$ cat config.mk
export PLATFORM = asap7
export DESIGN_NAME = fetch_mem_responder
export DESIGN_NICKNAME = d
export VERILOG_FILES = /design/src/rtl/fetch_mem_responder.sv
export SDC_FILE = /design/constraint.sdc
export NUM_CORES = 1
export LEC_CHECK = 0
export CORE_MARGIN = 2
export CORE_UTILIZATION = 50
export CORNER = BC
export DETAILED_ROUTE_END_ITERATION = 8
export DONT_BUFFER_PORTS = 1
export GPL_TIMING_DRIVEN = 0
export PLACE_DENSITY = 0.68
export SYNTH_ARGS = -nofsm -noshare
export SYNTH_HDL_FRONTEND = slang
export SYNTH_SLANG_ARGS = --single-unit
$ cat constraint.sdc
# times in ps, capacitances in fF
create_clock -name clk -period 390 [get_ports clk]
set_input_delay 19.5 -clock clk [delete_from_list [all_inputs] [get_ports clk]]
set_output_delay 19.5 -clock clk [all_outputs]
set_load 3 [all_outputs]
$ cat src/rtl/fetch_mem_responder.sv
// fetch_mem_responder
// Memory-side responder for instruction fetch. Takes one PC at a time from the
// IF stage, routes a single read to the instruction cache or the BIOS ROM based
// on PC[31:28], and returns the instruction word. The response is held while
// the IF stage stalls. Unmapped PCs and instruction-cache timeouts return a
// fault with a zero instruction word.
module fetch_mem_responder #(
  parameter int IC_AW   = 12,
  parameter int BIOS_AW = 12,
  parameter int TIMEOUT = 16
) (
  input  logic               clk,
  input  logic               reset,
  input  logic               fetch_valid,
  input  logic [31:0]        fetch_pc,
  output logic               fetch_ready,
  input  logic               stall,
  output logic               instr_valid,
  output logic [31:0]        instr,
  output logic               instr_fault,
  output logic               ic_re,
  output logic [IC_AW-1:0]   ic_addr,
  input  logic [31:0]        ic_dout,
  input  logic               ic_valid,
  output logic               bios_re,
  output logic [BIOS_AW-1:0] bios_addr,
  input  logic [31:0]        bios_dout
);

  // The counter only has to reach TIMEOUT-1; keep it at least one bit wide.
  localparam int CW = (TIMEOUT > 1) ? $clog2(TIMEOUT) : 1;
  localparam logic [CW-1:0] CNT_LAST = CW'(TIMEOUT - 1);

  typedef enum logic [1:0] {
    IDLE,
    IC_WAIT,
    BIOS_WAIT,
    RESP
  } state_t;

  state_t             state;
  logic [CW-1:0]      wait_cnt;
  logic [IC_AW-1:0]   ic_addr_q;
  logic [BIOS_AW-1:0] bios_addr_q;
  logic               accept;
  logic               sel_ic;
  logic               sel_bios;
  logic               unused_pc;

  // Only some PC bits select a region or a word; fold the rest away.
  assign unused_pc = ^fetch_pc;

  // Decode the request in the accept cycle so the read pulse and address
  // reach the memories without an extra cycle of latency.
  always_comb begin
    fetch_ready = (state == IDLE) && !reset;
    accept      = fetch_valid && fetch_ready;
    sel_ic      = (fetch_pc[31:28] == 4'b0001);
    sel_bios    = (fetch_pc[31:28] == 4'b0100);
    ic_re       = accept && sel_ic;
    bios_re     = accept && sel_bios;
    ic_addr     = ic_re   ? fetch_pc[IC_AW+1:2]   : ic_addr_q;
    bios_addr   = bios_re ? fetch_pc[BIOS_AW+1:2] : bios_addr_q;
    instr_valid = (state == RESP);
  end

  // Request sequencing: issue the read, wait for data or timeout, then hold
  // the response until the IF stage takes it.
  always_ff @(posedge clk) begin
    if (reset) begin
      state       <= IDLE;
      wait_cnt    <= '0;
      ic_addr_q   <= '0;
      bios_addr_q <= '0;
      instr       <= '0;
      instr_fault <= 1'b0;
    end else begin
      case (state)
        IDLE: begin
          if (accept) begin
            if (sel_ic) begin
              ic_addr_q <= fetch_pc[IC_AW+1:2];
              wait_cnt  <= '0;
              state     <= IC_WAIT;
            end else if (sel_bios) begin
              bios_addr_q <= fetch_pc[BIOS_AW+1:2];
              state       <= BIOS_WAIT;
            end else begin
              instr       <= '0;
              instr_fault <= 1'b1;
              state       <= RESP;
            end
          end
        end
        IC_WAIT: begin
          if (ic_valid) begin
            instr       <= ic_dout;
            instr_fault <= 1'b0;
            state       <= RESP;
          end else begin
            wait_cnt <= wait_cnt + CW'(1);
            if ((TIMEOUT != 0) && (wait_cnt == CNT_LAST)) begin
              instr       <= '0;
              instr_fault <= 1'b1;
              state       <= RESP;
            end
          end
        end
        BIOS_WAIT: begin
          instr       <= bios_dout;
          instr_fault <= 1'b0;
          state       <= RESP;
        end
        RESP: begin
          if (!stall) begin
            state <= IDLE;
          end
        end
        default: state <= IDLE;
      endcase
    end
  end

endmodule

==> results of run 1 <==
-- layer usage --
layer	up-vias	track usage [%]
M7	-	0
M6	0	0
M5	0	3.84
M4	87	4.61
M3	316	14.2
M2	2077	15.9
M1	1560	-
-- report_power, final --
group / switching (mW) / internal [mW] / leakage, nW
Clock: 0.0903 / 0.0771 / 1.08
Combinational: 0.128 / 0.104 / 30.2
Sequential: 0.0111 / 0.276 / 10.3
-- logic make-up (layout without fill, tap and decap cells) --
kind of cell / Yosys count / in the layout / share of synthesized area, %
DFF: 63 / 63 / 39.3
and+or+nand+nor: 82 / 82 / 16.3
AOI/OAI and AO/OA: 125 / 125 / 34.5
buffers and inverters: 75 / 258 / 9.93
-- stage by stage --
stage | total power, mW | util (%) | instance area, sq um | std cells | hold slack [ps]
finish | 0.686 | 68.8 | 62.5 | 598 | 5.10
global route | 0.707 | 68.8 | 62.5 | 598 | 1.65
CTS | 0.670 | 63.4 | 57.6 | 531 | -20.4
detailed placement | 0.466 | 53.7 | 48.8 | 415 | 21.8
global placement | 0.466 | 53.7 | 48.8 | 415 | 21.6
floorplan | 0.451 | - | 46.7 | 345 | 21.2
-- worst max-delay path, delay by kind of cell (launching register included) --
kind                   cells  cell delay [ps]
AO/OA/AOI/OAI              1               26
buffers and inverters      1               31
flip-flops                 1               54
AND/OR/NAND/NOR            3               69
-- worst max path at each step --
stage,endpoint,startpoint
global placement,bios_addr[5],state[0]
finish,bios_addr[1],state[0]
floorplan,bios_addr[0],state[1]
CTS,bios_addr[1],state[0]
detailed placement,bios_addr[5],state[1]
global route,bios_addr[1],state[0]
-- state kept, by name, indices dropped and copies added (netlist names) --
register     count
instr           32
bios_addr_q     12
ic_addr_q       12
wait_cnt         4
state            2
instr_fault      1
-- what timing repair did --
action,in CTS,in global routing
hold endpoints to repair,58,56
resized for setup,0,0
hold buffers,101,67
-- cells in the final DEF (no fill, tap or decap), drive strengths merged, types with 2 or more instances in the layout --
| master | n |
|---|---|
| OR3 | 3 |
| AO221 | 2 |
| OR2 | 32 |
| NOR2 | 8 |
| OA21 | 27 |
| AOI22 | 32 |
| BUF | 211 |
| AND2 | 3 |
| AO21 | 4 |
| OA211 | 24 |
| INV | 47 |
| OAI22 | 32 |
| AND3 | 6 |
| NAND2 | 27 |
| DFFHQN | 63 |
-- synthesized netlist by cell type (2+ instances only) --
master | n | area share, %
AND2x2 | 2 | 0.37
AND3x1 | 4 | 0.75
AO21x1 | 4 | 0.75
AO221x1 | 2 | 0.62
AOI22x1 | 32 | 10
BUFx2 | 21 | 3.3
BUFx3 | 3 | 0.56
BUFx6f | 6 | 1.9
DFFHQNx1 | 63 | 39
INVx1 | 45 | 4.2
NAND2x1 | 25 | 4.7
NAND2x2 | 2 | 0.62
NOR2x1 | 7 | 1.3
OA211x2 | 24 | 6.0
OA21x2 | 27 | 5.9
OAI22x1 | 32 | 10
OR2x2 | 32 | 6.0
OR3x1 | 3 | 0.56
-- cell type report --
type | instances | area, sq um | share of cell area (%)
buffer | 30 | 2.67 | 4.27
clock buffer | 13 | 1.31 | 2.10
clock inverter | 2 | 0.146 | 0.233
inverter | 45 | 1.97 | 3.15
multi-input combinational | 207 | 23.7 | 38.0
sequential | 63 | 18.4 | 29.4
tap | 70 | 2.04 | 3.27
timing repair buffer | 168 | 12.2 | 19.6
==> results.yml, run 1 <==
drt:
  viasPerCell: 6.76
  wl_m2_microns: 438
  dr.max_layer_used: "M5"
  wl_per_cell_microns: 2.24
  first_pass_iters: 4
  drc_errors: 0
  drt_iter0_markers: 99
  totalWireLength_microns: 1340
  ant_nets: 0
  wl_m4_microns: 202
  wl_m3_microns: 593
  vias: 4040
min_path:
  holdPathStages: 3
  min_path_type: "in -> reg"
  min_from: "fetch_pc[2]"
  worstHoldEndpoint: "ic_addr_q[0]"
sta:
  setup_viol: 0
  period_share_pct: 63.9
  rsz0062_at_grt: "no"
  finalHoldViolations: 0
  max_freq_mhz: 4010
  slew_viol_final: 0
  tightest_slew_ps: 53.0
  finClkSkew_ps: 3.20
  relSlewSlack_pct: 83.4
  fin_setup_tns_ps: 0
  worst_slack_ps: 141
  min_period_ps: 249
worst_setup_path:
  crit_type: "reg -> out"
  cp.arrival_ps: 230
  reg2reg_slack_ps: 176
  reg2regPathDepth: 8
  slowest_delay_ps: 54
  endpoint_kind: "output pin"
  crit_slowest_cell: "DFFHQNx1"
  r2r-end: "instr[0]"
  r2r-start: "state[0]"
  crit_path_cell_trace: "AND2x4 -> AND3x2 -> NAND2x2 -> BUFx2 -> OA21x2"
  start_kind: "flip-flop"
  cp_max_fo: 10
  required_ps: 371
cts:
  insertion_delay_ps: 45
  htreeDepth: 3
  clockRootBuffer: "BUFx2"
  cts_max_path_buffers: 2
  cts_made_buffers: 9
  cts_setup_buffers: 0
  clk_pin_slew_ps: 25
  cts_tree: "built"
  cts.sink_count: 63
logic_synthesis:
  synth_seq_cells: 63
  synth_cells: 345
  syn-cell-area_sq_um: 46.7
  ys_warn_count: 1
  avgSynthCellArea_sq_um: 0.135
  synth_cell_types: 29
  async_flop_share_pct: 0
  yosysSeqAreaShare_pct: 39.3
  synth_nets: 446
  synthFlopType: "DFFHQNx1"
outcome:
  status: "completed"
cells_and_area:
  n_antenna_cell: 0
  area_growth_pct: 33.7
  nNetsFinal: 625
  layout-drive-gt1-share_pct: 57.8
  fill_cells: 451
global_routing:
  grt-ovfl-total: 0
  grt_max_degree: 11
  track_usage_pct: 7.79
  grt_pass1_wl_microns: 1860
  grt_pass1_vias: 3592
floorplan:
  core-area_sq_um: 90.8
  die_x_microns: 13.7
  initial_core_util_pct: 51.4
  rows: 35
  die_height_microns: 13.7
  io_pins: 162
  die_area_sq_um: 187
placed_design:
  dp_hpwl_microns: 877
  gp_congestion: 0.557
  port_buffers: 0
  dp_slack_ps: 193
power_and_ir_drop:
  max-vdd-ir-drop_mv: 3.53
  power_density_mw_per_mm2: 11000
  p_leak_nw: 41.6
job:
  maxCapViolCount: 0
(Power assumes the default switching activity.)
==> inputs of run 2 (changes only) <==
- clock period: 390 -> 240 ps (I/O delays scaled with it)
==> run 2 against run 1 <==
Compared with the run above:
- total power is 67% higher
- combinational power is 76% higher
- utilization is 4.1 points higher
- final cell count is 7.5% higher
- clock skew is 0.30 ps higher
- wire length is 5.4% higher
- first-iteration DRC count is 5.1% higher
- via count is 7.6% higher
- hold slack worse by 4.0 ps
- largest cell class unchanged
- critical path depth is 3 higher
==> results.yml, run 2 (synthesis gave the netlist of run 1 again) <==
outcome:
  status: "completed"
min_path:
  min_from: "bios_dout[24]"
  min_path_type: "in -> reg"
cells_and_area:
  layout-drive-gt1-share_pct: 61.3
  nNetsFinal: 670
  n_antenna_cell: 0
  final_cell_mix: "BUFx2 (232), DFFHQNx1 (62), INVx1 (45)"
  largest_register: "instr"
  mostFrequentLayoutCell: "BUFx2"
  reg_top3: "instr x32, bios_addr_q x12, ic_addr_q x12"
  largest_reg_flops: 32
  area_growth_pct: 41.7
placed_design:
  gp_congestion: 0.557
  dp_hpwl_microns: 877
  port_buffers: 0
cts:
  cts_tree: "built"
  cts_made_buffers: 9
  clk_pin_slew_ps: 23
  htreeDepth: 3
  cts_max_path_buffers: 2
  clockRootBuffer: "BUFx2"
  insertion_delay_ps: 45
  cts.sink_count: 63
drt:
  totalWireLength_microns: 1410
  first_pass_iters: 3
  vias: 4348
  wl_per_cell_microns: 2.19
  drc_errors: 0
  viasPerCell: 6.76
  ant_nets: 0
  drt_iter0_markers: 104
power_and_ir_drop:
  p_leak_nw: 46.0
  internal_power_uw: 764
  p_sw_share_pct: 33.4
  p_total_mw: 1.15
  pwr-share-comb_pct: 35.5
  p_switching_uw: 384
  seqPwrFrac_pct: 40.6
  clkPwrFrac_pct: 23.9
  power_density_mw_per_mm2: 17300
  max-vdd-ir-drop_mv: 5.94
global_routing:
  track_usage_pct: 7.79
  grt_pass1_wl_microns: 1860
  grt-ovfl-total: 0
  grt_pass1_vias: 3594
  grt_max_degree: 11
floorplan:
  die_height_microns: 13.7
  die_area_sq_um: 187
  core-area_sq_um: 90.8
  rows: 35
  io_pins: 162
  initial_core_util_pct: 51.4
  die_x_microns: 13.7
sta:
  rsz0062_at_grt: "no"
  tightest_slew_ps: 54.0
  period_share_pct: 95.8
  slew_viol_final: 0
  relSlewSlack_pct: 83.1
  max_freq_mhz: 4350
  finalHoldViolations: 0
  min_period_ps: 230
  finClkSkew_ps: 3.50
  setup_viol: 0
  fin_setup_tns_ps: 0
worst_setup_path:
  crit_path_start: "state[1]"
  endpoint_kind: "output pin"
  cp.arrival_ps: 218
  crit_type: "reg -> out"
  start_kind: "flip-flop"
  cp_max_fo: 9
  r2r-start: "state[0]"
  required_ps: 228
job:
  maxCapViolCount: 0
[run 2: cell types whose count changed in the layout (fill, tap and decap cells not counted)]
| cell | delta |
|---|---|
| BUFx4f | +1 |
| DFFHQNx1 | -1 |
| AND3x2 | -1 |
| BUFx2 | +33 |
| BUFx3 | +9 |
| AND3x4 | +1 |
| DFFHQNx2 | +1 |
| BUFx6f | +2 |
[run 2: layout make-up]
class                           instances  area [sq um]
Sequential cell                        63          18.4
Clock inverter                          2         0.146
Inverter                               45          1.97
Multi-Input combinational cell        207          23.8
Tap cell                               70          2.04
Clock buffer                           13          1.31
Buffer                                 30          2.77
Timing Repair Buffer                  213          15.7
Fill cell                             431          24.7
[run 2: worst max-delay path: stages, from the launching register on]
cell and delay (ps):
DFFHQNx1 41, BUFx6f 17, AND2x4 16, AND3x4 24, NAND2x2 9, BUFx6f 18, BUFx3 15, NAND2x1 9
OA21x2 21
[run 2: power by group through the flow]
stage          sequential (mW)  clock, mW  combinational, mW
5_1_grt                  0.469      0.289              0.424
2_1_floorplan            0.480          0              0.253
3_5_place_dp             0.482          0              0.276
4_1_cts                  0.466      0.274              0.349
6_report                 0.466      0.274              0.408
3_3_place_gp             0.482          0              0.276
[run 2: final timing paths]
check                     end  depth (start not counted)  slack (ps)
hold reg to reg   wait_cnt[1]                          2          54
hold / removal      instr[24]                          5           1
setup reg to reg    instr[14]                          9          14
setup / recovery  ic_addr[10]                          8          10
[run 2: what timing repair did]
action,in CTS,in global routing
resized for setup,2,4
hold endpoints to repair,59,57
pin swaps,0,2
endpoints found under the setup margin,9,25
setup buffers,0,11
hold buffers,102,100
[run 2: layer usage]
| layer | track usage (%) | vias up | routed length [microns] |
|---|---|---|---|
| M2 | 16.0 | 2281 | 449 |
| M5 | 3.84 | 0 | 105 |
| M4 | 4.50 | 90 | 198 |
| M7 | 0 | - | 0 |
| M6 | 0 | 0 | 0 |
| M3 | 14.1 | 327 | 656 |
| M1 | - | 1650 | - |
[run 2: per-stage QoR]
step | setup slack [ps] | area (sq um) | instances | utilization, % | hold WS [ps]
6_report | 10.0 | 66.2 | 643 | 72.9 | 1.08
5_1_grt | 0.584 | 66.2 | 643 | 72.9 | -0.260
4_1_cts | 1.37 | 57.7 | 532 | 63.5 | -27.8
3_5_place_dp | 48.2 | 48.8 | 415 | 53.7 | 14.3
3_3_place_gp | 47.7 | 48.8 | 415 | 53.7 | 14.1
2_1_floorplan | 60.5 | 46.7 | 345 | - | 13.7
==> inputs of run 3 (changes only) <==
- ABC_AREA: default -> 1
==> run 3 against run 2 <==
Compared with the run above:
- total power rose by 43%
- synthesized area rose by 8.2%
- hold slack improved by 0.44 ps
- flip-flop and latch count did not move
- non-clock buffer count rose by 4
- clock power rose by 29%
==> results.yml, run 3 <==
outcome:
  status: "completed"
cts:
  htreeDepth: 3
  cts.sink_count: 63
  insertion_delay_ps: 45
  clk_pin_slew_ps: 25
  clockRootBuffer: "BUFx2"
  cts_tree: "built"
  cts_max_path_buffers: 2
  cts_made_buffers: 9
power_and_ir_drop:
  internal_power_mw: 1.00
  clkPwrFrac_pct: 21.4
  seqPwrFrac_pct: 31.4
  p_leak_nw: 48.7
  p_sw_share_pct: 39.2
  max-vdd-ir-drop_mv: 9.32
  p_switching_uw: 645
  pwr-share-comb_pct: 47.3
  power_density_mw_per_mm2: 23000
  p_total_mw: 1.65
logic_synthesis:
  synthTopCellsByArea: "DFFHQNx1 (36%), AOI21x1 (15%), AOI22x1 (9.2%)"
  synth_nets: 486
  yosysMostFrequentCell: "AOI21x1"
  ys_warn_count: 1
  syn-cell-area_sq_um: 50.6
  synth_cells: 385
  yosysSeqAreaShare_pct: 36.3
  async_flop_share_pct: 0
  avgSynthCellArea_sq_um: 0.131
  synthFlopType: "DFFHQNx1"
  synth_cell_types: 26
  synth_seq_cells: 63
  yosysTopAreaCell: "DFFHQNx1"
  synth_common_cells: "AOI21x1 (65), DFFHQNx1 (63), NAND2x1 (52)"
  synth_top_area_share_pct: 36.3
cells_and_area:
  nNetsFinal: 718
  layout-drive-gt1-share_pct: 48.6
  largest_register: "instr"
  final_cell_mix: "BUFx2 (231), AOI21x1 (65), DFFHQNx1 (61), INVx1 (46), NAND2x1 (43)"
  area_growth_pct: 41.9
  reg_top3: "instr x32, bios_addr_q x12, ic_addr_q x12"
  fin_area_sq_um: 71.8
  largest_reg_flops: 32
  mostFrequentLayoutCell: "BUFx2"
  fill_cells: 448
  n_antenna_cell: 0
worst_setup_path:
  crit_slowest_cell: "DFFHQNx2"
  crit_path_cell_trace: "BUFx3 -> INVx2 -> NAND2x1 -> INVx1 -> BUFx2 -> AOI22x1 -> BUFx2 -> BUFx2 -> AOI21x1 -> BUFx2"
  cp_common_cell: "BUFx2"
  slowest_delay_ps: 49
  path_buf_inv: 7
  crit_type: "reg -> reg"
  start_kind: "flip-flop"
  required_ps: 278
  endpoint_kind: "flip-flop"
  cp_max_fo: 10
  cp.arrival_ps: 272
  crit_family: "buffers and inverters"
sta:
  setup_viol: 0
  finClkSkew_ps: 3.66
  tightest_slew_ps: 58.9
  rsz0062_at_grt: "yes"
  period_share_pct: 97.5
  slew_viol_final: 0
  relSlewSlack_pct: 81.6
  max_freq_mhz: 4270
  finalHoldViolations: 0
  min_period_ps: 234
min_path:
  min_path_type: "in -> reg"
floorplan:
  core-area_sq_um: 97.1
  die_x_microns: 14.1
  rows: 36
  die_area_sq_um: 198
  die_height_microns: 14.1
  initial_core_util_pct: 52.1
  io_pins: 162
drt:
  wl_m4_microns: 197
  wl_m2_microns: 490
  vias: 4485
  first_pass_iters: 4
  totalWireLength_microns: 1480
  wl_m3_microns: 682
  wl_per_cell_microns: 2.14
  viasPerCell: 6.47
  drc_errors: 0
  drt_iter0_markers: 57
  ant_nets: 0
placed_design:
  place_area_sq_um: 52.7
  dp_hpwl_microns: 962
  port_buffers: 0
  gp_congestion: 0.539
global_routing:
  grt_pass1_wl_microns: 1930
  track_usage_pct: 7.67
  grt_max_degree: 11
  grt-ovfl-total: 0
  grt_pass1_vias: 3722
job:
  maxCapViolCount: 0
==> run 3: final cells by class <==
cell class | count | area, sq um | share of cell area (%)
Buffer | 26 | 2.55 | 3.56
Clock buffer | 15 | 1.98 | 2.76
Inverter | 49 | 2.22 | 3.09
Multi-Input combinational cell | 247 | 28.1 | 39.2
Sequential cell | 63 | 18.4 | 25.6
Tap cell | 72 | 2.10 | 2.93
Timing Repair Buffer | 221 | 16.4 | 22.9
==> run 3: worst paths after layout <==
check / startpoint / endpoint / slack, ps / depth (start not counted)
hold reg to reg: instr_fault / instr_fault / 37 / 1
setup / recovery: state[1] / instr[5] / 6 / 10
hold / removal: ic_dout[2] / instr[2] / 2 / 5
setup reg to reg: state[1] / instr[5] / 6 / 10
==> run 3: power groups by stage <==
stage | clock (mW) | combinational [mW] | sequential (mW)
after floorplan | 0 | 0.529 | 0.535
after global placement | 0 | 0.580 | 0.537
after detailed placement | 0 | 0.584 | 0.538
after CTS | 0.354 | 0.710 | 0.516
after global routing | 0.367 | 0.812 | 0.520
final | 0.353 | 0.779 | 0.517
==> run 3: logic make-up after synthesis <==
group / count (synthesis) / synth area share (%)
buf+inv: 75 / 9.26
simple gates: 85 / 16.8
flops: 63 / 36.3
xor+xnor: 1 / 0.317
compound gates: 161 / 37.3
==> run 3: through the flow <==
step	hold slack, ps	setup slack (ps)	instances	util (%)	setup TNS, ps
global placement	14.8	41.4	457	54.2	0
CTS	-33.9	3.17	576	64.1	0
floorplan	14.5	55.2	385	-	0
finish	1.52	6.06	693	73.9	0
detailed placement	15.2	40.7	457	54.2	0
global route	0.169	-1.77	693	73.9	-11.5
==> run 3: repair_timing <==
action,in CTS,in global routing
pin swaps,0,22
gates resized for setup,2,20
setup buffers,2,11
hold buffers,102,104
endpoints found under the setup margin,21,20
endpoints found under the hold margin,63,59
gates cloned,0,2
==> run 3: worst reg2reg max path, delay by kind of cell, from the launching register on <==
kind / cells / stage delay [ps]
compound gates: 2 / 27
buf+inv: 7 / 139
flops: 1 / 49
simple gates: 1 / 11
==> run 3: layer usage <==
| metal | global-route usage (%) | part of all wire [%] |
|---|---|---|
| M2 | 15.5 | 33 |
| M3 | 14.1 | 46 |
| M4 | 4.65 | 13 |
| M5 | 3.75 | 7.7 |
| M6 | 0 | 0 |
| M7 | 0 | 0 |
